This design was run with a modified .lib file in place of the original IHP SG13G2 PDK's. Gate delays, capacitances and power were changed (see the excerpt below), so these are not the results of the original IHP SG13G2. The PDK's .lef, .gds and wire RC files are unchanged.

**src/rtl/serial_subtractor.sv**
```systemverilog
// Bit-serial subtractor: computes a-b one bit per clock, LSB first, and then
// publishes the difference, final borrow and Z/N/V flags with a one-cycle done pulse.
module serial_subtractor #(
    parameter int WIDTH = 32
) (
    input  logic             clk,
    input  logic             reset,
    input  logic             start,
    input  logic [WIDTH-1:0] a,
    input  logic [WIDTH-1:0] b,
    output logic             busy,
    output logic             done,
    output logic [WIDTH-1:0] d,
    output logic             bout,
    output logic             z,
    output logic             n,
    output logic             v
);
    localparam int CW = $clog2(WIDTH + 1);
    localparam logic [CW-1:0] LAST = CW'(WIDTH);

    typedef enum logic [1:0] {IDLE, RUN, DONE} state_t;

    state_t           state_q, state_d;
    logic [WIDTH-1:0] a_sh_q, b_sh_q, res_q;
    logic             a_msb_q, b_msb_q, br_q;
    logic [CW-1:0]    cnt_q;
    logic             busy_q, done_q, bout_q, z_q, n_q, v_q;
    logic [WIDTH-1:0] d_q;

    logic load, step, finish;
    logic diff, br_d;

    assign diff = a_sh_q[0] ^ b_sh_q[0] ^ br_q;
    assign br_d = (~a_sh_q[0] & b_sh_q[0]) | (~(a_sh_q[0] ^ b_sh_q[0]) & br_q);

    always_comb begin
        state_d = state_q;
        load    = 1'b0;
        step    = 1'b0;
        finish  = 1'b0;
        case (state_q)
            IDLE: if (start) begin
                load    = 1'b1;
                state_d = RUN;
            end
            // The cycle that sees all WIDTH bits done only publishes the result.
            RUN: if (cnt_q == LAST) begin
                finish  = 1'b1;
                state_d = DONE;
            end else begin
                step = 1'b1;
            end
            DONE: if (start) begin
                load    = 1'b1;
                state_d = RUN;
            end else begin
                state_d = IDLE;
            end
            default: state_d = IDLE;
        endcase
    end

    always_ff @(posedge clk or posedge reset) begin
        if (reset) begin
            state_q <= IDLE;
            a_sh_q  <= '0;
            b_sh_q  <= '0;
            res_q   <= '0;
            a_msb_q <= 1'b0;
            b_msb_q <= 1'b0;
            br_q    <= 1'b0;
            cnt_q   <= '0;
        end else begin
            state_q <= state_d;
            if (load) begin
                a_sh_q  <= a;
                b_sh_q  <= b;
                res_q   <= '0;
                a_msb_q <= a[WIDTH-1];
                b_msb_q <= b[WIDTH-1];
                br_q    <= 1'b0;
                cnt_q   <= '0;
            end else if (step) begin
                a_sh_q <= a_sh_q >> 1;
                b_sh_q <= b_sh_q >> 1;
                res_q  <= {diff, res_q[WIDTH-1:1]};
                br_q   <= br_d;
                cnt_q  <= cnt_q + CW'(1);
            end
        end
    end

    // Result registers change only when entering DONE, so they stay stable through a following RUN.
    always_ff @(posedge clk or posedge reset) begin
        if (reset) begin
            busy_q <= 1'b0;
            done_q <= 1'b0;
            d_q    <= '0;
            bout_q <= 1'b0;
            z_q    <= 1'b0;
            n_q    <= 1'b0;
            v_q    <= 1'b0;
        end else begin
            busy_q <= (state_q == RUN) && (state_d == RUN);
            done_q <= finish;
            if (finish) begin
                d_q    <= res_q;
                bout_q <= br_q;
                z_q    <= (res_q == '0);
                n_q    <= res_q[WIDTH-1];
                v_q    <= (a_msb_q != b_msb_q) && (res_q[WIDTH-1] != a_msb_q);
            end
        end
    end

    assign busy = busy_q;
    assign done = done_q;
    assign d    = d_q;
    assign bout = bout_q;
    assign z    = z_q;
    assign n    = n_q;
    assign v    = v_q;
endmodule

```
**config.mk**
```make
export PLATFORM = ihp-sg13g2
export DESIGN_NAME = serial_subtractor
export DESIGN_NICKNAME = d
export VERILOG_FILES = /design/src/rtl/serial_subtractor.sv
export SDC_FILE = /design/constraint.sdc
export NUM_CORES = 1
export LEC_CHECK = 0
export BUFFER_PORTS_ARGS = -buffer_cell sg13g2_buf_4
export CELL_PAD_IN_SITES_DETAIL_PLACEMENT = 1
export CELL_PAD_IN_SITES_GLOBAL_PLACEMENT = 2
export CORE_ASPECT_RATIO = 0.8
export CORE_MARGIN = 20
export CORE_UTILIZATION = 35
export DETAILED_ROUTE_END_ITERATION = 7
export LIB_FILES = /design/modified/sg13g2_stdcell_typ_1p20V_25C.lib
export PLACE_DENSITY_LB_ADDON = 0.1
export SYNTH_ARGS = -nofsm -noshare
export SYNTH_HDL_FRONTEND = slang
export SYNTH_SLANG_ARGS = --single-unit
export TNS_END_PERCENT = 50
```
**constraint.sdc**
```tcl
create_clock -name clk -period 1.6 [get_ports clk]
set_input_delay 0.16 -clock clk [delete_from_list [all_inputs] [get_ports clk]]
set_output_delay 0.16 -clock clk [all_outputs]
set_load 0.05 [all_outputs]
```
**ihp-sg13g2_excerpts/config.mk**
```make
# Some lines of ihp-sg13g2/config.mk
# The design's config.mk overrides what is set with ?=.
export DONT_USE_CELLS += \
sg13g2_lgcp_1 \
sg13g2_sighold \
sg13g2_slgcp_1 \
sg13g2_dfrbp_2
export CORE_MARGIN ?= 17.5
export PLACE_DENSITY ?= 0.65
export MIN_ROUTING_LAYER    ?= Metal2
export MAX_ROUTING_LAYER    ?= Metal5
```
**ihp-sg13g2_excerpts/tech.lef**
```lef
# Some lines of ihp-sg13g2/lef/sg13g2_tech.lef
LAYER Metal1
  TYPE ROUTING ;
  DIRECTION HORIZONTAL ;
  PITCH 0.42 ;
  WIDTH 0.16 ;
END Metal1
LAYER Metal2
  TYPE ROUTING ;
  DIRECTION VERTICAL ;
  PITCH 0.48 ;
  WIDTH 0.20 ;
END Metal2
LAYER Metal3
  TYPE ROUTING ;
  DIRECTION HORIZONTAL ;
  PITCH 0.42 ;
  WIDTH 0.20 ;
END Metal3
LAYER Metal4
  TYPE ROUTING ;
  DIRECTION VERTICAL ;
  PITCH 0.48 ;
  WIDTH 0.20 ;
END Metal4
LAYER Metal5
  TYPE ROUTING ;
  DIRECTION HORIZONTAL ;
  PITCH 0.42 ;
  WIDTH 0.20 ;
END Metal5
# Some lines of ihp-sg13g2/lef/sg13g2_stdcell.lef
SITE CoreSite
  CLASS CORE ;
  SIZE 0.48 BY 3.78 ;
END CoreSite
```
**ihp-sg13g2_excerpts/setRC.tcl**
```tcl
# Some lines of ihp-sg13g2/setRC.tcl
# kohm/um and pF/um, for estimates until the routed wires are extracted.
set_layer_rc -layer Metal2 -resistance 2.53519E-03 -capacitance 1.69121E-04
set_layer_rc -layer Metal3 -resistance 1.54329E-03 -capacitance 1.82832E-04
set_layer_rc -layer Metal4 -resistance 6.31424E-04 -capacitance 1.66454E-04
set_layer_rc -layer Metal5 -resistance 6.84051E-04 -capacitance 8.57431E-05
set_wire_rc -signal -resistance 2.07259E-03 -capacitance 1.73072E-04
set_wire_rc -clock -resistance 2.48603E-03 -capacitance 1.44812E-04
```
**ihp-sg13g2_excerpts/modified/cells.lib**
```liberty
/* Modified .lib (not the original IHP SG13G2 values) */
/* Excerpt of the modified library that the flow read. Cells: for some kinds of gate, the type with
   the most instances after synthesis of the first run. It also covers part of the worst setup path
   after layout of the first run. Some of that path's arcs have their delay table, with only the
   index points near the path's slews and loads. Where several tables fit an arc's edges, the
   slowest sets its delay; tables that set no delay on this path are left out. The other tables are
   samples, cut to their first index points. Everything else is left out. */
/* /design/modified/sg13g2_stdcell_typ_1p20V_25C.lib (modified) */
library (sg13g2_stdcell_typ_1p20V_25C) {
  delay_model : table_lookup;
  capacitive_load_unit (1,pf);
  leakage_power_unit : "1pW";
  time_unit : "1ns";
  voltage_unit : "1V";
  input_threshold_pct_fall : 50;
  input_threshold_pct_rise : 50;
  nom_voltage : 1.2;
  output_threshold_pct_fall : 50;
  output_threshold_pct_rise : 50;
  slew_lower_threshold_pct_fall : 20;
  slew_lower_threshold_pct_rise : 20;
  slew_upper_threshold_pct_fall : 80;
  slew_upper_threshold_pct_rise : 80;
  power_lut_template (POWER_7x7ds1) {
    variable_1 : input_transition_time;
    variable_2 : total_output_net_capacitance;
  }
  lu_table_template (TIMING_DELAY_7x7ds1) {
    variable_1 : input_net_transition;
    variable_2 : total_output_net_capacitance;
  }
  power_lut_template (passive_POWER_7x1ds1) {
    variable_1 : input_transition_time;
  }
  cell (sg13g2_a22oi_1) {
    area : 10.8486;
    cell_leakage_power : 133.31;
    pin (Y) {
      direction : "output";
      function : "!((A1*A2)+(B1*B2))";
      timing () {
        related_pin : "A2";
        timing_sense : negative_unate;
        timing_type : combinational;
        when : "(A1 * B1)";
        cell_fall (TIMING_DELAY_7x7ds1) {
          index_1 ("0.0966, 0.174");
          index_2 ("0.001, 0.0234, 0.039");
          values ( \
            "0.0510712, 0.117445, 0.159439", \
            "0.064421, 0.138674, 0.182203" \
          );
        }
      }
      internal_power () {
        related_pin : "B2";
        rise_power (POWER_7x7ds1) {
          index_1 ("0.0186, 0.0966");
          index_2 ("0.001, 0.0234, 0.039");
          values ( \
            "0.00202822, 0.00221974, 0.00221049", \
            "0.00182066, 0.00204251, 0.00208986" \
          );
        }
      }
    }
    pin (A1) {
      direction : "input";
      capacitance : 0.00282429;
    }
    pin (A2) {
      direction : "input";
      capacitance : 0.00281708;
    }
    pin (B1) {
      direction : "input";
      capacitance : 0.00276446;
    }
    pin (B2) {
      direction : "input";
      capacitance : 0.002744;
    }
  }
  cell (sg13g2_and2_1) {
    area : 9.072;
    cell_leakage_power : 110.088;
    pin (X) {
      direction : "output";
      function : "(A*B)";
      timing () {
        related_pin : "A";
        timing_sense : positive_unate;
        timing_type : combinational;
        cell_rise (TIMING_DELAY_7x7ds1) {
          index_1 ("0.0186, 0.0966, 0.174");
          index_2 ("0.001, 0.0234, 0.039");
          values ( \
            "0.052375, 0.106715, 0.14124", \
            "0.0778049, 0.132914, 0.167379", \
            "0.0944927, 0.150254, 0.184898" \
          );
        }
      }
    }
    pin (A) {
      direction : "input";
      capacitance : 0.00246628;
    }
    pin (B) {
      direction : "input";
      capacitance : 0.00246004;
    }
  }
  cell (sg13g2_buf_1) {
    area : 7.2576;
    cell_leakage_power : 67.2934;
    pin (X) {
      direction : "output";
      function : "A";
      timing () {
        related_pin : "A";
        timing_sense : positive_unate;
        timing_type : combinational;
        cell_rise (TIMING_DELAY_7x7ds1) {
          index_1 ("0.0186, 0.0966, 0.174, 0.3294");
          index_2 ("0.001, 0.0234, 0.039, 0.0648");
          values ( \
            "0.0377727, 0.0876394, 0.120757, 0.175422", \
            "0.0630605, 0.113413, 0.146585, 0.201164", \
            "0.0788789, 0.129792, 0.162901, 0.217572", \
            "0.10101, 0.154055, 0.187101, 0.241526" \
          );
        }
      }
    }
    pin (A) {
      direction : "input";
      capacitance : 0.00248973;
    }
  }
  cell (sg13g2_dfrbpq_1) {
    area : 48.9888;
    cell_leakage_power : 367.572;
    pin (Q) {
      direction : "output";
      function : "IQ";
      timing () {
        related_pin : "CLK";
        timing_sense : non_unate;
        timing_type : rising_edge;
        cell_rise (TIMING_DELAY_7x7ds1) {
          index_1 ("0.0186, 0.0966, 0.174");
          index_2 ("0.0234, 0.039");
          values ( \
            "0.168383, 0.201303", \
            "0.197374, 0.230382", \
            "0.21679, 0.24979" \
          );
        }
      }
    }
    pin (CLK) {
      direction : "input";
      capacitance : 0.00221574;
      internal_power () {
        rise_power (passive_POWER_7x1ds1) {
          index_1 ("0.0186, 0.0966, 0.174");
          values ( \
            "0.00618621, 0.00596988, 0.00598466" \
          );
        }
      }
    }
    pin (D) {
      direction : "input";
      capacitance : 0.0011357;
    }
    pin (RESET_B) {
      direction : "input";
      capacitance : 0.00406933;
    }
    ff (IQ,IQN) {
      clear : "RESET_B'";
      clocked_on : "CLK";
      next_state : "D";
    }
  }
  cell (sg13g2_inv_1) {
    area : 5.4432;
    cell_leakage_power : 75.6038;
    pin (Y) {
      direction : "output";
      function : "!(A)";
      timing () {
        related_pin : "A";
        timing_sense : negative_unate;
        timing_type : combinational;
        cell_rise (TIMING_DELAY_7x7ds1) {
          index_1 ("0.0186, 0.0966, 0.174");
          index_2 ("0.001, 0.0234, 0.039");
          values ( \
            "0.0152179, 0.0628237, 0.0948214", \
            "0.0294767, 0.0942605, 0.127533", \
            "0.0365999, 0.119162, 0.156315" \
          );
        }
      }
    }
    pin (A) {
      direction : "input";
      capacitance : 0.00220794;
    }
  }
  cell (sg13g2_mux2_1) {
    area : 18.144;
    cell_leakage_power : 177.364;
    pin (X) {
      direction : "output";
      function : "(!S*A0)+(S*A1)";
      timing () {
        related_pin : "A0";
        timing_sense : positive_unate;
        timing_type : combinational;
        cell_rise (TIMING_DELAY_7x7ds1) {
          index_1 ("0.0186, 0.0966");
          index_2 ("0.001, 0.0234, 0.039");
          values ( \
            "0.0419918, 0.0795274, 0.103121", \
            "0.0608677, 0.0985802, 0.122225" \
          );
        }
      }
    }
    pin (A0) {
      direction : "input";
      capacitance : 0.00250249;
    }
    pin (A1) {
      direction : "input";
      capacitance : 0.00259615;
    }
    pin (S) {
      direction : "input";
      capacitance : 0.00454528;
    }
  }
  cell (sg13g2_nand2_1) {
    area : 7.2576;
    cell_leakage_power : 73.9335;
    pin (Y) {
      direction : "output";
      function : "!(A*B)";
      timing () {
        related_pin : "A";
        timing_sense : negative_unate;
        timing_type : combinational;
        cell_rise (TIMING_DELAY_7x7ds1) {
          index_1 ("0.0186, 0.0966");
          index_2 ("0.001, 0.0234");
          values ( \
            "0.0127221, 0.0486418", \
            "0.0244751, 0.0725273" \
          );
        }
      }
    }
    pin (A) {
      direction : "input";
      capacitance : 0.00245304;
    }
    pin (B) {
      direction : "input";
      capacitance : 0.0025314;
    }
  }
  cell (sg13g2_nor4_1) {
    area : 10.8864;
    cell_leakage_power : 119.714;
    pin (Y) {
      direction : "output";
      function : "!(A+B+C+D)";
    }
    pin (A) {
      direction : "input";
      capacitance : 0.00218033;
    }
    pin (B) {
      direction : "input";
      capacitance : 0.00219219;
    }
    pin (C) {
      direction : "input";
      capacitance : 0.0021698;
    }
    pin (D) {
      direction : "input";
      capacitance : 0.00206779;
    }
  }
  cell (sg13g2_nor4_2) {
    area : 21.7728;
    pin (Y) {
      direction : "output";
      function : "!(A+B+C+D)";
      timing () {
        related_pin : "A";
        timing_sense : negative_unate;
        timing_type : combinational;
        cell_fall (TIMING_DELAY_7x7ds1) {
          index_1 ("0.0966, 0.174, 0.3294");
          index_2 ("0.001, 0.0468, 0.078");
          values ( \
            "0.034992, 0.0752263, 0.0965928", \
            "0.0467818, 0.0967609, 0.121102", \
            "0.063258, 0.129782, 0.160088" \
          );
        }
      }
    }
    pin (A) {
      direction : "input";
      capacitance : 0.00420398;
    }
    pin (B) {
      direction : "input";
      capacitance : 0.00417353;
    }
    pin (C) {
      direction : "input";
      capacitance : 0.0041406;
    }
    pin (D) {
      direction : "input";
      capacitance : 0.0040398;
    }
  }
  cell (sg13g2_o21ai_1) {
    area : 9.072;
    cell_leakage_power : 165.898;
    pin (Y) {
      direction : "output";
      function : "!((A1+A2)*B1)";
      timing () {
        related_pin : "B1";
        timing_sense : negative_unate;
        timing_type : combinational;
        when : "(!A1 * A2)";
        cell_rise (TIMING_DELAY_7x7ds1) {
          index_1 ("0.0186, 0.0966");
          index_2 ("0.001, 0.0234, 0.039");
          values ( \
            "0.0222796, 0.0882835, 0.132728", \
            "0.0424932, 0.125168, 0.170579" \
          );
        }
      }
      internal_power () {
        related_pin : "B1";
        rise_power (POWER_7x7ds1) {
          index_1 ("0.0186, 0.0966, 0.174");
          index_2 ("0.001, 0.0234, 0.039");
          values ( \
            "0.00148448, 0.00193465, 0.00192797", \
            "0.00135005, 0.00172776, 0.00176192", \
            "0.00148002, 0.00160096, 0.00172048" \
          );
        }
      }
    }
    pin (A1) {
      direction : "input";
      capacitance : 0.00266352;
    }
    pin (A2) {
      direction : "input";
      capacitance : 0.00263907;
    }
    pin (B1) {
      direction : "input";
      capacitance : 0.00253561;
    }
  }
  cell (sg13g2_or3_1) {
    area : 12.7008;
    cell_leakage_power : 108.511;
    pin (X) {
      direction : "output";
      function : "(A+B+C)";
      timing () {
        related_pin : "A";
        timing_sense : positive_unate;
        timing_type : combinational;
        cell_rise (TIMING_DELAY_7x7ds1) {
          index_1 ("0.0186, 0.0966");
          index_2 ("0.001, 0.0234, 0.039");
          values ( \
            "0.0593919, 0.121621, 0.161834", \
            "0.0970066, 0.159599, 0.199775" \
          );
        }
      }
    }
    pin (A) {
      direction : "input";
      capacitance : 0.00259423;
    }
    pin (B) {
      direction : "input";
      capacitance : 0.00252763;
    }
    pin (C) {
      direction : "input";
      capacitance : 0.00240308;
    }
  }
  cell (sg13g2_xnor2_1) {
    area : 14.5152;
    cell_leakage_power : 146.075;
    pin (Y) {
      direction : "output";
      function : "!(A^B)";
      timing () {
        related_pin : "A";
        timing_sense : non_unate;
        timing_type : combinational;
        cell_rise (TIMING_DELAY_7x7ds1) {
          index_1 ("0.0186, 0.0966, 0.174");
          index_2 ("0.001, 0.0234, 0.039");
          values ( \
            "0.0331816, 0.113713, 0.168572", \
            "0.0499821, 0.133336, 0.188416", \
            "0.0604188, 0.150284, 0.20584" \
          );
        }
      }
    }
    pin (A) {
      direction : "input";
      capacitance : 0.0059591;
    }
    pin (B) {
      direction : "input";
      capacitance : 0.00539361;
    }
  }
}
```
The following results are with the modified .lib, not the original.
* Word level (Yosys, flattened, before mapping)
Cells that the tools add are included.
Widths: inputs -> output; s select.
** Operators by class
- $add $sub $neg :: 1
- Equality and inequality tests :: 6
- Multiplexer cells :: 20
- Bitwise logic cells :: 7
- Reductions and logical operators :: 6
** Operators by type and width (number)
- $mux 32 :: 6
- $logic_not 32->1 :: 1
- $mux 6 :: 2
- $mux 1 :: 9
- $add 6x1->6 const B :: 1
- $eq 6x6->1 const B :: 1
- $pmux 2 s3 :: 1
- $eq 2x1->1 const B :: 2
- $mux 2 :: 2
- $and 1x1->1 :: 2
- $eq 2x2->1 const B :: 1
- $logic_and 1x1->1 :: 2
- $logic_not 2->1 :: 1
- $ne 1x1->1 :: 2
- $not 1->1 :: 2
- $reduce_bool 2->1 :: 1
- $reduce_or 2->1 :: 1
- $xor 1x1->1 :: 2
- $or 1x1->1 :: 1
** Storage, ports and cells
- Bits in registers :: 145
- Input port bits :: 67
- Output and inout port bits :: 38
- Logic and storage cells :: 55

* Depth between registers and ports, before layout
Gate-level depths: netlist of the first run.
- Word-level depth :: 6
- Depth in mapped cells :: 7
- Depth with buffers taken out :: 4

* Least setup slack after synthesis of the first run
No wires, ideal clock.
- Path type :: flip-flop to flip-flop
- Start :: register, netlist name done
- End :: register br_q
- Setup time :: 93 ps
- Data arrival time :: 623 ps
- Required time :: 1507 ps
- Path slack :: 884 ps
- Cell stages (with the launch flop) :: 8
- Path through :: dfrbpq_1 > nand2b_1 > a21oi_1 > buf_2 > nand2b_2 > buf_8 > buf_8 > o21ai_1
** RTL lines
- end signal, assigned :: RTL line 88 : br_q <= br_d;
- end, declared :: RTL line 26 : logic a_msb_q, b_msb_q, br_q;

* Final worst setup path of the first run
- Start :: register cnt_q[0]
- End :: register a_sh_q[28]
** On the way
- Cells in the longest elaborated chain, start to end :: 4
** Ends and longest elaborated chain
- start, declared :: RTL line 27 : logic [CW-1:0] cnt_q;
- start signal, assigned :: RTL line 89 : cnt_q <= cnt_q + CW'(1);
- $eq 6x6->1 :: RTL line 48 : RUN: if (cnt_q == LAST) begin
- $mux 1 :: RTL line 48
- $mux 1 :: RTL line 42 : case (state_q)
- $reduce_bool 2->1 (no line)
- end signal, assigned :: RTL line 85 : a_sh_q <= a_sh_q >> 1;
- end, declared :: RTL line 25 : logic [WIDTH-1:0] a_sh_q, b_sh_q, res_q;
Every way passes these cells.
A chain may end at the register's enable or synchronous reset.

* Use of the excerpt's cells after synthesis of the first run
** Instances and area
- dfrbpq_1 :: number 143, total area 7005.4 um^2
- o21ai_1 :: number 104, total area 943.5 um^2
- nand2_1 :: number 72, total area 522.5 um^2
- inv_1 :: number 69, total area 375.6 um^2
- a22oi_1 :: number 62, total area 672.6 um^2
- mux2_1 :: number 33, total area 598.8 um^2
- buf_1 :: number 16, total area 116.1 um^2
- nor4_1 :: number 9, total area 98.0 um^2
- xnor2_1 :: number 4, total area 58.1 um^2
- nor4_2 :: number 1, total area 21.8 um^2
- or3_1 :: number 1, total area 12.7 um^2
- and2_1 :: number 1, total area 9.1 um^2
- other types (13) :: number 55, total area 645.9 um^2
- total :: number 570, total area 11080.0 um^2

* Worst setup path after layout of the first run, arc by arc
Loads are pin plus wire capacitance. Wire resistance can move a delay away from a plain table lookup.
** Start of the path
- Path type :: flip-flop to flip-flop
- Launch clock arrival :: 0.2826 ns
** Arc by arc
- dfrbpq_1 :: arc CLK to Q, edges rise to rise, wire delay to the input 0.0000 ns, input transition 0.0175 ns, fanout 7, load 0.0327 pF, arc delay 0.1874 ns
- nor4_2 :: arc A to Y, edges rise to fall, wire delay to the input 0.0005 ns, input transition 0.1050 ns, fanout 2, load 0.0092 pF, arc delay 0.0436 ns
- a21oi_1 :: arc A2 to Y, edges fall to rise, wire delay to the input 0.0001 ns, input transition 0.0284 ns, fanout 8, load 0.0290 pF, arc delay 0.1448 ns
- buf_1 :: arc A to X, edges rise to rise, wire delay to the input 0.0003 ns, input transition 0.1681 ns, fanout 5, load 0.0218 pF, arc delay 0.1247 ns
- buf_1 :: arc A to X, edges rise to rise, wire delay to the input 0.0002 ns, input transition 0.0739 ns, fanout 6, load 0.0253 pF, arc delay 0.1097 ns
- buf_1 :: arc A to X, edges rise to rise, wire delay to the input 0.0006 ns, input transition 0.0832 ns, fanout 6, load 0.0230 pF, arc delay 0.1078 ns
- buf_1 :: arc A to X, edges rise to rise, wire delay to the input 0.0004 ns, input transition 0.0764 ns, fanout 8, load 0.0333 pF, arc delay 0.1275 ns
- a22oi_1 :: arc A2 to Y, edges rise to fall, wire delay to the input 0.0004 ns, input transition 0.1076 ns, fanout 1, load 0.0045 pF, arc delay 0.0634 ns
- o21ai_1 :: arc B1 to Y, edges fall to rise, wire delay to the input 0.0000 ns, input transition 0.0394 ns, fanout 1, load 0.0036 pF, arc delay 0.0358 ns
** End of the path
- Data arrival time :: 1.2300 ns
- Required time :: 1.7754 ns
- Path slack :: 0.5454 ns

The following results are with the modified .lib, not the original.
==> flow_summary.toml, run 1 <==
[outcome]
outcome = "finished with violations"
violations = "fanout limit"

[timing]
slew_violations = 0
rsz0062_at_grt = "false"
fin_tns_setup_ns = 0
drv_fanout = 1
final-setup-viol-count = 0
maxSlewHeadroom_pct = 89.8
fin_skew_ns = 0.0118
fin_crit_sh_pct = 65.9
hold_slack_ns = 0.0171
fmax_mhz = 948
tightestPinTransition_ns = 0.256
min_period_ns = 1.05
finalHoldViolCount = 0

[floorplan]
io-pin-count = 105
die_h_um = 199
taps = 0
rows = 41
core_area_um2 = 30800
die_x_um = 239
initial_core_util_pct = 36.0
dieArea_um2 = 47600

[critical_path]
crit_type = "flop to flop"
end_kind = "flop"
required_ns = 1.78
critPathMaxStageDelay_ns = 0.19
arrival_ns = 1.23
worstSetupStartpointType = "flop"
critPathMaxFanout = 8
crit_slowest_cell = "dfrbpq_1"
path_buf_inv = 4
cp_top_family = "buffers and inverters"
worst_path_most_repeated_cell = "buf_1"
path_cells = "nor4_2 -> a21oi_1 -> buf_1 -> buf_1 -> buf_1 -> buf_1 -> a22oi_1 -> o21ai_1"

[grt]
busiest_layer = "Metal2"
grt_pass1_vias = 5228
grt_usage_pct = 6.46
metal3_usage_pct = 11.1
grt_pass1_wl_mm = 35.7
grt.metal2_usage_pct = 15.2
grt_overflow_total = 0
antenna_found_initial = 0
use_metal4_pct = 0
grt_max_degree = 17

[clock_tree]
clock_path_buffers = 3
cts_tree = "done"
cts_setup_buffers = 0
cts-htree-levels = 5
clockRootBuffer = "buf_8"
ctsResizeCount = 0
path_clk_slew_ns = 0.02
cts_buffers = 49
cts-hold-fix-buffers = 9
clkSinkCount = 143
clk_latency_ns = 0.28

[synthesis]
yosysTopAreaCellShare_pct = 63.2
synth_cells = 570
ys_warn_count = 1
yosys.area.top_type = "dfrbpq_1"
yosysMostFrequentCell = "dfrbpq_1"
netlist_area_um2 = 11100
ys.flop_type = "dfrbpq_1"
synth.distinct_cells = 25
synth-seq-cells = 143
syn_area_per_cell_um2 = 19.4
synthTopCellsByArea = "dfrbpq_1 63%, o21ai_1 8.5%, a22oi_1 6.1%"
yosysSeqAreaShare_pct = 63.2
netlist_top_cells_count = "143 x dfrbpq_1, 104 x o21ai_1, 72 x nand2_1"
syn_nets = 637

[drt]
route.metal3.wl_mm = 10.7
wl_metal4_um = 49
routed_wl_mm = 22.6
post_drt_wl_per_cell_um = 28.5
vias = 4684
vias_per_cell = 5.89
drc = 0
wl_metal2_mm = 11.8
ant_nets = 0
drt-pass1-iter-count = 4
drt_iter0_markers = 192

[power_and_ir_drop]
power_leakage_nw = 1200
finalPower_mw = 10.3
intPower_mw = 6.70
power_switching_mw = 3.63
ir_drop_mv = 7.08
powerDensity_nw_per_um2 = 710
pwr-share-comb_pct = 27.0
seq_power_share_pct = 43.0
p_sw_share_pct = 35.1
pwr-share-clk_pct = 30.0

[worst_hold_path]
holdCritPathClass = "primary input to flop"

[place]
place_congestion = 0.517
dp_hpwl_mm = 16.7
portBuffers = 104

[final_layout]
fillers = 1972
area_delta_synth_final_pct = 31.4
drive_above_1_share_pct = 19.9
nNetsFinal = 849
antenna_cells = 0

[job]
drv_cap = 0
final timing paths:
check,from,end,slack (ns),depth (start not counted)
worst min register to register,a_sh_q[17],a_sh_q[17],0.20,2
worst max-delay path,cnt_q[0],a_sh_q[28],0.55,8
worst min-delay path,b[31],b_msb_q,0.02,3
min in group asynchronous,reset,res_q[2],0.16,3
max in group asynchronous,reset,n,1.03,5
worst max register to register,cnt_q[0],a_sh_q[28],0.55,8
placed cells by master, fill, tap and decap left out, types with 4 or more instances in the layout:
cell type,count
buf_4,104
dlygate4sd3_1,16
nor2_1,5
buf_8,33
a21oi_1,6
buf_16,16
mux2_1,33
buf_1,78
inv_1,83
o21ai_1,104
nor4_1,9
a22oi_1,62
xnor2_1,4
nand2b_1,6
nor2b_1,5
nand2_1,72
dfrbpq_1,143
layout make-up:
cell class	instances	area, µm²	share of cell area, %
multi-input combinational	319	3240	22.2
timing repair buffer	200	2360	16.2
sequential	143	7010	48.1
clock inverter	15	81.6	0.561
inverter	69	377	2.59
clock buffer	49	1500	10.3
sequential cells by signal, summed over array words and instances (netlist names), 6 cells and up:
signal / count
d: 31
res_q: 32
b_sh_q: 32
a_sh_q: 32
cnt_q: 6
power groups by stage:
stage               registers (mW)  clock network, mW  logic, mW
floorplan                     4.62                  0       1.68
CTS                           4.49               3.16       2.84
detailed placement            4.49                  0       2.80
finish                        4.45               3.10       2.79
global route                  4.60               3.34       3.20
global placement              4.45                  0       2.72
worst reg2reg max path, stage by stage (launching register included):
cell      delay, ns
dfrbpq_1       0.19
nor4_2         0.04
a21oi_1        0.14
buf_1          0.13
buf_1          0.11
buf_1          0.11
buf_1          0.13
a22oi_1        0.06
o21ai_1        0.04
per-layer routing:
| layer | vias up | share of wire, % |
|---|---|---|
| Metal1 | 2514 | - |
| Metal2 | 2157 | 52 |
| Metal4 | 0 | 0.22 |
| Metal5 | - | 0 |
| Metal3 | 13 | 47 |
logic make-up after synthesis:
family | count (synthesis) | synth area share [%]
mux | 33 | 5.40
simple gates | 108 | 7.97
compound gates | 173 | 15.2
xor+xnor | 5 | 0.655
buf+inv | 108 | 7.55
flops | 143 | 63.2
metrics by stage:
step	util, %	cell area, µm²	cells	worst slack, ns
CTS	46.9	14400	788	0.516
global route	47.3	14600	795	0.366
finish	47.3	14600	795	0.545
detailed placement	41.3	12700	715	0.530
global placement	41.3	12700	715	0.570
floorplan	-	11100	570	0.579
No activity file was read; power rests on OpenSTA's default activity.
==> inputs of run 2 (changes only) <==
--- a/config.mk
+++ b/config.mk
@@ -10,7 +10,7 @@
 export CELL_PAD_IN_SITES_GLOBAL_PLACEMENT = 2
 export CORE_ASPECT_RATIO = 0.8
 export CORE_MARGIN = 20
-export CORE_UTILIZATION = 35
+export CORE_UTILIZATION = 39
 export DETAILED_ROUTE_END_ITERATION = 7
 export LIB_FILES = /design/modified/sg13g2_stdcell_typ_1p20V_25C.lib
 export PLACE_DENSITY_LB_ADDON = 0.1
==> constraint.sdc (replaced) <==
create_clock -name clk -period 1.1 [get_ports clk]
set_input_delay 0.11 -clock clk [delete_from_list [all_inputs] [get_ports clk]]
set_output_delay 0.11 -clock clk [all_outputs]
set_load 0.05 [all_outputs]
The following results are with the modified .lib, not the original.
==> flow_summary.toml, run 2 (synthesis gave the netlist of run 1 again) <==
[clock_tree]
clkSinkCount = 143
clockRootBuffer = "buf_8"
clock_path_buffers = 3
path_clk_slew_ns = 0.02
cts_buffers = 49
clk_latency_ns = 0.28
cts-htree-levels = 5
cts_tree = "done"
ctsResizeCount = 0

[timing]
fmax_mhz = 1100
rsz0062_at_grt = "false"
drv_fanout = 1
fin_crit_sh_pct = 82.6
fin_tns_setup_ns = 0
slew_violations = 0
fin_skew_ns = 0.00328
layout_setup_ws_ns = 0.191
tightestPinTransition_ns = 0.173
final-setup-viol-count = 0
min_period_ns = 0.909
maxSlewHeadroom_pct = 93.1
finalHoldViolCount = 0

[outcome]
outcome = "finished with violations"
violations = "fanout limit"

[worst_hold_path]
holdCritPathClass = "primary input to asynchronous set/reset pin"

[power_and_ir_drop]
seq_power_share_pct = 42.5
powerDensity_nw_per_um2 = 987
power_switching_mw = 5.38
pwr-share-comb_pct = 27.6
power_leakage_nw = 903
ir_drop_mv = 14.5
intPower_mw = 9.82
pwr-share-clk_pct = 29.8
p_sw_share_pct = 35.4

[final_layout]
final_cell_mix = "143 x dfrbpq_1, 104 x o21ai_1, 104 x buf_4"
area_delta_synth_final_pct = 38.9
layout_commonest_cell = "dfrbpq_1"
nNetsFinal = 902
antenna_cells = 0
top_regs = "a_sh_q: 32 flops, b_sh_q: 32 flops, res_q: 32 flops"
fin_area_um2 = 15400
drive_above_1_share_pct = 18.9

[grt]
grt_pass1_vias = 5458
antenna_found_initial = 0
grt_usage_pct = 7.43
grt_overflow_total = 0
grt_max_degree = 17
grt_pass1_wl_mm = 37.6

[drt]
wl_metal2_mm = 13.6
ant_nets = 0
drt_iter0_markers = 223
post_drt_wl_per_cell_um = 27.7
route.metal3.wl_mm = 9.80
wl_metal4_um = 131
drc = 0
highest-signal-layer = "Metal4"
vias_per_cell = 5.83
drt-pass1-iter-count = 4
routed_wl_mm = 23.5
vias = 4942

[place]
pre_cts_ws_ns = 0.209
dpl_cell_area_um2 = 12700
portBuffers = 104
place_congestion = 0.514
dp_hpwl_mm = 17.0

[critical_path]
worstSetupStartpointType = "flop"
critPathMaxStageDelay_ns = 0.17
worst_path_most_repeated_cell = "buf_1"
arrival_ns = 1.09
critPathMaxFanout = 8
required_ns = 1.28
crit_slowest_cell = "dfrbpq_1"
path_cells = "nor4_2 -> a21oi_1 -> buf_2 -> buf_1 -> buf_1 -> a22oi_1 -> o21ai_1"
end_kind = "flop"
crit_type = "flop to flop"

[floorplan]
die_x_um = 228
initial_core_util_pct = 40.0
die_h_um = 191
io-pin-count = 105
dieArea_um2 = 43600
taps = 0
rows = 39
core_area_um2 = 27700

[job]
drv_cap = 0
[run 2: through the flow]
step	cells	utilization [%]	hold slack [ns]	power, mW
after global placement	719	46.0	0.197	10.4
after global routing	848	55.5	0.116	16.3
after CTS	848	55.5	0.109	15.4
after floorplan	570	-	0.180	9.17
after detailed placement	719	46.0	0.205	10.6
final	848	55.5	0.120	15.2
[run 2: power by group through the flow]
stage	registers, mW	clock network (mW)	logic (mW)
6_report	6.47	4.54	4.20
5_1_grt	6.67	4.88	4.78
4_1_cts	6.51	4.61	4.24
3_5_place_dp	6.51	0	4.11
3_3_place_gp	6.46	0	3.94
2_1_floorplan	6.72	0	2.44
[run 2: path summary, 6_finish.rpt]
check | slack, ns | depth (start not counted) | to | from
max | 0.19 | 7 | b_sh_q[6] | cnt_q[0]
min | 0.12 | 3 | res_q[7] | reset
max reg2reg | 0.19 | 7 | b_sh_q[6] | cnt_q[0]
min reg2reg | 0.20 | 2 | a_sh_q[17] | a_sh_q[17]
max in group asynchronous | 0.70 | 4 | b_sh_q[29] | reset
min in group clk | 0.20 | 2 | a_sh_q[17] | a_sh_q[17]
[run 2: layout make-up]
| class | instances | area [µm²] |
|---|---|---|
| Clock inverter | 15 | 81.6 |
| Timing Repair Buffer | 253 | 3190 |
| Sequential cell | 143 | 7010 |
| Inverter | 69 | 377 |
| Multi-Input combinational cell | 319 | 3240 |
| Clock buffer | 49 | 1500 |
| Fill cell | 1708 | 12300 |
[run 2: worst max-delay path: cells and delay by family, from the launching register on]
kind / cells / cell delay [ns]
compound gates: 3 / 0.21
flops: 1 / 0.17
buf+inv: 3 / 0.34
simple gates: 1 / 0.10
[run 2: per-layer routing]
layer,vias up,GRT usage [%]
Metal5,-,0
Metal4,0,0
Metal3,32,11.1
Metal2,2291,19.5
Metal1,2619,-
[run 2: what timing repair did]
action	in CTS	in global routing
hold endpoints to repair	67	0
setup buffers	0	0
hold buffers	65	0
==> inputs of run 3 (changes only) <==
==> constraint.sdc (replaced) <==
create_clock -name clk -period 0.9 [get_ports clk]
set_input_delay 0.09 -clock clk [delete_from_list [all_inputs] [get_ports clk]]
set_output_delay 0.09 -clock clk [all_outputs]
set_load 0.05 [all_outputs]
The following results are with the modified .lib, not the original.
==> flow_summary.toml, run 3 (synthesis gave the netlist of run 1 again) <==
[clock_tree]
clk_latency_ns = 0.28
cts_tree = "done"
clkSinkCount = 143
cts_buffers = 49
clockRootBuffer = "buf_8"
ctsResizeCount = 0
cts-htree-levels = 5
clock_path_buffers = 3
path_clk_slew_ns = 0.02

[place]
dpl_cell_area_um2 = 13000
pre_cts_ws_ns = 0.0652
place_inst = 726
dp_hpwl_mm = 16.9
portBuffers = 104
place_congestion = 0.510

[drt]
post_drt_wl_per_cell_um = 27.4
drt_iter0_markers = 212
drt-pass1-iter-count = 4
drc = 0
ant_nets = 0
vias_per_cell = 5.74
routed_wl_mm = 23.5
vias = 4914

[timing]
tightestPinTransition_ns = 0.166
drv_fanout = 1
final-setup-viol-count = 0
fin_tns_setup_ns = 0
min_period_ns = 0.802
rsz0062_at_grt = "false"
maxSlewHeadroom_pct = 93.4
slew_violations = 0
fmax_mhz = 1250
finalHoldViolCount = 0
fin_skew_ns = 0.00566
fin_crit_sh_pct = 89.1
layout_setup_ws_ns = 0.0982
hold_slack_ns = 0.0506

[final_layout]
nNetsFinal = 910
antenna_cells = 0
final_util_pct = 56.3
area_delta_synth_final_pct = 40.8
layout_commonest_cell = "dfrbpq_1"
final_cells = 856
drive_above_1_share_pct = 21.1
fin_area_um2 = 15600
top_regs = "a_sh_q: 32 flops, b_sh_q: 32 flops, res_q: 32 flops"
final_cell_mix = "143 x dfrbpq_1, 114 x buf_4, 104 x o21ai_1"

[worst_hold_path]
holdCritPathClass = "primary input to asynchronous set/reset pin"

[critical_path]
worstSetupStartpointType = "flop"
arrival_ns = 0.98
end_kind = "flop"
required_ns = 1.08
crit_type = "flop to flop"
critPathMaxFanout = 8

[floorplan]
rows = 39
initial_core_util_pct = 40.0
die_x_um = 228
taps = 0
die_h_um = 191
io-pin-count = 105
dieArea_um2 = 43600
core_area_um2 = 27700

[grt]
grt_overflow_total = 0
grt_usage_pct = 7.36
grt_max_degree = 17
antenna_found_initial = 0
grt_pass1_wl_mm = 37.3
grt_pass1_vias = 5528

[job]
drv_cap = 0

[power_and_ir_drop]
power_switching_mw = 6.60
pwr-share-comb_pct = 28.4
finalPower_mw = 18.7
seq_power_share_pct = 42.1
ir_drop_mv = 13.2
pwr-share-clk_pct = 29.5
power_leakage_nw = 890
p_sw_share_pct = 35.2
intPower_mw = 12.1
powerDensity_nw_per_um2 = 1200

[outcome]
outcome = "finished with violations"
violations = "fanout limit"
==> run 3: metal layers <==
metal   GRT usage [%]  wire length [µm]  up-vias
Metal3           11.1              9820       39
Metal2           19.2             13500     2240
Metal1              -                 -     2633
Metal4              0               188        2
Metal5              0                 1        -
==> run 3: layout make-up <==
type,instances,area [µm²]
clock buffer,49,1500
clock inverter,15,81.6
sequential,143,7010
fill,1672,12100
timing repair buffer,261,3400
multi-input combinational,319,3240
inverter,69,381
==> run 3: what timing repair did <==
action | in CTS | in global routing
endpoints found under the hold margin | 67 | 0
setup buffers | 0 | 1
hold buffers | 65 | 0
endpoints found under the setup margin | 0 | 1
==> run 3: power by group through the flow <==
stage / clock (mW) / sequential (mW) / combinational (mW)
2_1_floorplan: 0 / 8.21 / 2.99
6_report: 5.52 / 7.90 / 5.32
3_5_place_dp: 0 / 7.94 / 5.21
4_1_cts: 5.62 / 7.96 / 5.34
3_3_place_gp: 0 / 7.88 / 4.97
5_1_grt: 5.93 / 8.16 / 6.02
==> run 3: worst max-delay path: stages, from the launching register on <==
cell and delay (ns):
dfrbpq_1 0.17, nand2b_1 0.05, a21oi_1 0.08, buf_1 0.12, buf_2 0.10, buf_1 0.11, nand2_1 0.04, o21ai_1 0.04
==> run 3: final timing paths <==
| kind | start | endpoint | slack [ns] | depth (start not counted) |
|---|---|---|---|---|
| min in group clk | a_sh_q[17] | a_sh_q[17] | 0.21 | 2 |
| hold / removal | reset | b_sh_q[4] | 0.05 | 3 |
| max in group asynchronous | reset | res_q[26] | 0.50 | 5 |
| setup / recovery | state_q[0] | res_q[18] | 0.1 | 7 |
| setup reg to reg | state_q[0] | res_q[18] | 0.1 | 7 |
| hold reg to reg | a_sh_q[17] | a_sh_q[17] | 0.21 | 2 |
